[config.mk]
export PLATFORM = ihp-sg13g2
export DESIGN_NAME = dff_link_serializer
export DESIGN_NICKNAME = d
export VERILOG_FILES = /design/src/rtl/dff_link_pkg.sv /design/src/rtl/dff_link_serializer.sv
export SDC_FILE = /design/constraint.sdc
export NUM_CORES = 1
export LEC_CHECK = 0
export BUFFER_PORTS_ARGS = -buffer_cell sg13g2_buf_2
export CAP_MARGIN = 5
export CORE_AREA = 20 20 83 86
export CTS_BUF_LIST = sg13g2_buf_4
export DETAILED_ROUTE_END_ITERATION = 16
export DIE_AREA = 0 0 103 106
export MAX_ROUTING_LAYER = Metal4
export PLACE_DENSITY = 0.63
export SYNTH_ARGS = -nofsm -noshare
export SYNTH_HDL_FRONTEND = slang
export SYNTH_SLANG_ARGS = --single-unit
[constraint.sdc]
create_clock -name CLK -period 1 [get_ports CLK]
set_clock_uncertainty 0.1 [all_clocks]
set_input_delay 0.15 -clock CLK [delete_from_list [all_inputs] [get_ports CLK]]
set_output_delay 0.15 -clock CLK [all_outputs]
set_load 0.005 [all_outputs]
[src/rtl/dff_link_pkg.sv]
// Shared types and constants for the DFF link stimulus path.
//   state_e        : serializer FSM states (PARITY is only reachable when
//                    DFF_LINK_SERIALIZER_PARITY_EN is defined)
//   DEF_IDLE_LEVEL : default serial line level when idle / stop bit
//   FRAME_OVH      : framing bits per word without parity (start + stop)
//   FRAME_OVH_PAR  : framing bits per word with parity (start + parity + stop)
package dff_link_pkg;

    typedef enum logic [2:0] {
        ST_IDLE   = 3'd0,
        ST_START  = 3'd1,
        ST_SHIFT  = 3'd2,
        ST_PARITY = 3'd3,
        ST_STOP   = 3'd4
    } state_e;

    localparam logic        DEF_IDLE_LEVEL = 1'b1;
    localparam int unsigned FRAME_OVH      = 2;
    localparam int unsigned FRAME_OVH_PAR  = 3;

    // Total serial cycles for one word of width w.
    function automatic int unsigned frame_len(input int unsigned w, input bit par_en);
        return w + (par_en ? FRAME_OVH_PAR : FRAME_OVH);
    endfunction

endpackage

[src/rtl/dff_link_serializer.sv]
// Parallel-to-serial transmitter feeding the DFF link delay chain input.
// Frame: start bit (~IDLE_LEVEL), payload LSB first, optional even parity,
// stop bit (IDLE_LEVEL). One bit per CLK.
//
// Optional feature: define DFF_LINK_SERIALIZER_PARITY_EN to insert a parity
// bit (XOR of the captured word) between the payload MSB and the stop bit.
//
// Ports:
//   CLK          clock, all logic on posedge
//   RST          synchronous active-high reset
//   load_valid   upstream word present on load_data
//   load_data    word to serialize (DATA_WIDTH bits)
//   load_ready   combinational: word accepted this cycle (IDLE or STOP)
//   output_data  registered serial stream
//   frame_active high from start bit through stop bit
//   frame_done   one-cycle pulse during the stop bit
module dff_link_serializer
    import dff_link_pkg::*;
#(
    parameter int unsigned DATA_WIDTH = 8,
    parameter logic        IDLE_LEVEL = DEF_IDLE_LEVEL
) (
    input  logic                  CLK,
    input  logic                  RST,
    input  logic                  load_valid,
    input  logic [DATA_WIDTH-1:0] load_data,
    output logic                  load_ready,
    output logic                  output_data,
    output logic                  frame_active,
    output logic                  frame_done
);

    localparam int unsigned     CNT_W    = $clog2(DATA_WIDTH);
    localparam logic [CNT_W-1:0] CNT_LAST = CNT_W'(DATA_WIDTH - 1);

    state_e                r_state;
    logic [DATA_WIDTH-1:0] r_shreg;
    logic [CNT_W-1:0]      r_cnt;
    logic                  r_out;
    logic                  r_active;
    logic                  r_done;
`ifdef DFF_LINK_SERIALIZER_PARITY_EN
    logic                  r_parity;
`endif

    logic w_transfer;

    // STOP also accepts so that a held load_valid gives gapless frames.
    assign load_ready = (r_state == ST_IDLE) || (r_state == ST_STOP);
    assign w_transfer = load_valid && load_ready;

    // FSM, datapath and registered outputs; r_out always holds the bit
    // belonging to the state being entered.
    always_ff @(posedge CLK) begin
        if (RST) begin
            r_state  <= ST_IDLE;
            r_shreg  <= '0;
            r_cnt    <= '0;
            r_out    <= IDLE_LEVEL;
            r_active <= 1'b0;
            r_done   <= 1'b0;
`ifdef DFF_LINK_SERIALIZER_PARITY_EN
            r_parity <= 1'b0;
`endif
        end else begin
            r_done <= 1'b0;
            case (r_state)
                ST_IDLE, ST_STOP: begin
                    if (w_transfer) begin
                        r_state  <= ST_START;
                        r_shreg  <= load_data;
                        r_cnt    <= '0;
                        r_out    <= ~IDLE_LEVEL;
                        r_active <= 1'b1;
`ifdef DFF_LINK_SERIALIZER_PARITY_EN
                        r_parity <= ^load_data;
`endif
                    end else begin
                        r_state  <= ST_IDLE;
                        r_out    <= IDLE_LEVEL;
                        r_active <= 1'b0;
                    end
                end

                ST_START: begin
                    r_state <= ST_SHIFT;
                    r_out   <= r_shreg[0];
                    r_shreg <= r_shreg >> 1;
                    r_cnt   <= '0;
                end

                // r_cnt is the index of the payload bit currently on the line.
                ST_SHIFT: begin
                    if (r_cnt == CNT_LAST) begin
`ifdef DFF_LINK_SERIALIZER_PARITY_EN
                        r_state <= ST_PARITY;
                        r_out   <= r_parity;
`else
                        r_state <= ST_STOP;
                        r_out   <= IDLE_LEVEL;
                        r_done  <= 1'b1;
`endif
                    end else begin
                        r_out   <= r_shreg[0];
                        r_shreg <= r_shreg >> 1;
                        r_cnt   <= r_cnt + CNT_W'(1);
                    end
                end

`ifdef DFF_LINK_SERIALIZER_PARITY_EN
                ST_PARITY: begin
                    r_state <= ST_STOP;
                    r_out   <= IDLE_LEVEL;
                    r_done  <= 1'b1;
                end
`endif

                default: begin
                    r_state  <= ST_IDLE;
                    r_out    <= IDLE_LEVEL;
                    r_active <= 1'b0;
                end
            endcase
        end
    end

    assign output_data  = r_out;
    assign frame_active = r_active;
    assign frame_done   = r_done;

endmodule
==> reports/results.ini <==
[finish]
seqCellArea_um2=840
area_delta_synth_final_pct=39.7
nFillCells=221
final_common_cell=buf_1
multi_input_area_um2=633
finalNetCount=180
final_cell_mix=36 x buf_1, 18 x buf_2, 17 x tiehi, 14 x inv_1, 13 x dfrbpq_1
num_antenna_cells=0
drive_gt1_share_pct=21.2

[yosys]
yosysWarnings=1
syn-cell-area_um2=1590
syn_avg_cell_area_um2=16.7
muxShareOfSynthArea_pct=0
synth_seq_cells=17
synth_compound_area_share_pct=15.1
synthXorXnorAreaFrac_pct=1.83
synth_top_area_share_pct=52.5
synth_comb_area_leader=simple AND/OR/NAND/NOR gates
synth_flop_cell=dfrbpq_1
synthSimpleGateAreaFrac_pct=21.6
synth_top_area_cell=dfrbpq_1
synthTopCellsByArea=dfrbpq_1 52%, a221oi_1 6.4%, nand2_1 4.1%, a22oi_1 4.1%, a21oi_1 4.0%
synthDistinctLibCells=26
yosysSeqAreaShare_pct=52.5
syn_inst=95

[outcome]
status=finished with violations
violations=setup timing

[power]
p_per_area_nw_per_um2=732
vdd_ir_drop_max_uv=3950
seq_power_share_pct=62.0
cellInternalPower_mw=1.31
power_frac_comb_pct=15.7
cellLeakagePower_nw=106
power_switching_mw=0.314
pwr-share-clk_pct=22.3
switching_share_pct=19.3

[critical_path]
cp_max_fo=6
end_kind=flip-flop
cp.required_ns=0.94
crit_arrival_ns=1.04
path_class=flip-flop to flip-flop
cp-start-kind=flip-flop

[die]
taps=0
chipHeight_um=106
core_um2=3770
start_util_pct=42.1
num_io_pins=15
die-area_um2=10900
fp.dieW_um=103
row_count=16

[sta]
finalCriticalPeriod_ns=1.10
fin_crit_sh_pct=110
hold_violations=0
drv_fanout=0
relSlewSlack_pct=93.5
fin_ws_ns=-0.0979
rsz0062_at_grt=yes
worstMarginPinSlew_ns=0.164
setup_viol=9
final_max_slew_viol_count=0
fmax_mhz=911
finalSetupTns_ns=-0.643

[clocking]
hold_buffers=0
clk_pin_slew_ns=0.04
cts_made_buffers=5
clockBufferDepth=2
clkSinkCount=17
root_buffer=buf_4
cts_tree=done
clk_latency_ns=0.19
htree_levels=2

[drt]
drc=0
via_per_inst=5.05
drtAntennaViolNets=0
drtIter0Drc=49
wire_per_inst_um=18.1
drt-total-wl_um=3080
firstDrtPassIters=4
num_vias=859

[place]
portBuffers=14
hpwl_um=2130
gp_congestion=0.620
pre_cts_ws_ns=-0.0920

[global_routing]
grt_pass1_wl_um=5100
track_usage_pct=6.06
gr-total-overflow=0
grt_max_degree=9
grt_antenna_before_repair=0
grt_pass1_vias=893

[min_path]
hold_path.class=input port to flip-flop

[job]
maxCapViolCount=0

-- metal layers --
metal	vias up	track usage (%)	wire length [um]
Metal5	-	-	0
Metal1	473	-	-
Metal4	0	0	40
Metal3	8	6.48	1320
Metal2	378	11.5	1730
-- Yosys cell counts (all sizes together), types with 3 or more instances --
library cell,n
a21oi,7
nor3,3
inv,11
nand2b,3
buf,5
and2,3
dfrbpq,17
nor2b,4
nand3,3
nand2,9
nor2,6
a221oi,7
a22oi,6
-- layout make-up --
class,count,share of cell area [%]
clock buffer,5,3.27
clock inverter,3,0.736
inverter,11,2.70
sequential,17,37.9
tie,17,5.56
multi-input combinational,61,28.6
timing repair buffer,56,21.3
-- critical path, cell delays in order (launching register included) --
cell and delay [ns]:
dfrbpq_2 0.21, nand2b_1 0.10, or3_1 0.20, and2_2 0.13, buf_8 0.08, a221oi_1 0.14
-- through the flow --
stage | area [um2] | power [mW] | util, % | std cells | hold WS (ns)
4_1_cts | 2140 | 1.60 | 56.8 | 165 | 0.0281
2_1_floorplan | 1710 | 1.14 | - | 111 | 0.106
5_1_grt | 2220 | 1.69 | 58.8 | 170 | 0.0337
6_report | 2220 | 1.62 | 58.8 | 170 | 0.0409
3_5_place_dp | 1910 | 1.20 | 50.7 | 141 | 0.198
3_3_place_gp | 1910 | 1.19 | 50.7 | 141 | 0.195
-- power groups by stage --
stage	logic (mW)	registers (mW)	clock network (mW)
2_1_floorplan	0.134	1.01	0
3_3_place_gp	0.179	1.01	0
3_5_place_dp	0.186	1.01	0
4_1_cts	0.222	1.00	0.377
5_1_grt	0.280	1.01	0.403
6_report	0.255	1.01	0.362
-- logic make-up (layout without fill, tap and decap cells) --
| kind of cell | Yosys count | after routing |
|---|---|---|
| and+or+nand+nor | 38 | 38 |
| AOI/OAI and AO/OA | 21 | 21 |
| DFF | 17 | 17 |
| buffers and inverters | 16 | 75 |
| xor gates and xnor gates | 2 | 2 |
| other | 1 | 17 |
-- state kept, by name, indices dropped and copies added, names as in the netlist --
register,cells
r_state,3
r_shreg,8
r_cnt,3
frame_done,1
frame_active,1
output_data,1
-- timing repair --
action | CTS | global route
setup buffers | 16 | 9
endpoints found under the setup margin | 9 | 14
gates resized for setup | 6 | 8
pin swaps | 7 | 7
-- worst paths after layout --
path	slack [ns]	cells after the start	start	end
min	0.04	2	RST	r_shreg[7]$_SDFFE_PP0P_
min reg2reg	0.21	2	r_shreg[2]$_SDFFE_PP0P_	r_shreg[2]$_SDFFE_PP0P_
max reg2reg	-0.1	5	r_state[0]$_SDFFE_PP0P_	r_shreg[0]$_SDFFE_PP0P_
max	-0.1	5	r_state[0]$_SDFFE_PP0P_	r_shreg[0]$_SDFFE_PP0P_
No activity file was read; power rests on OpenSTA's default activity.
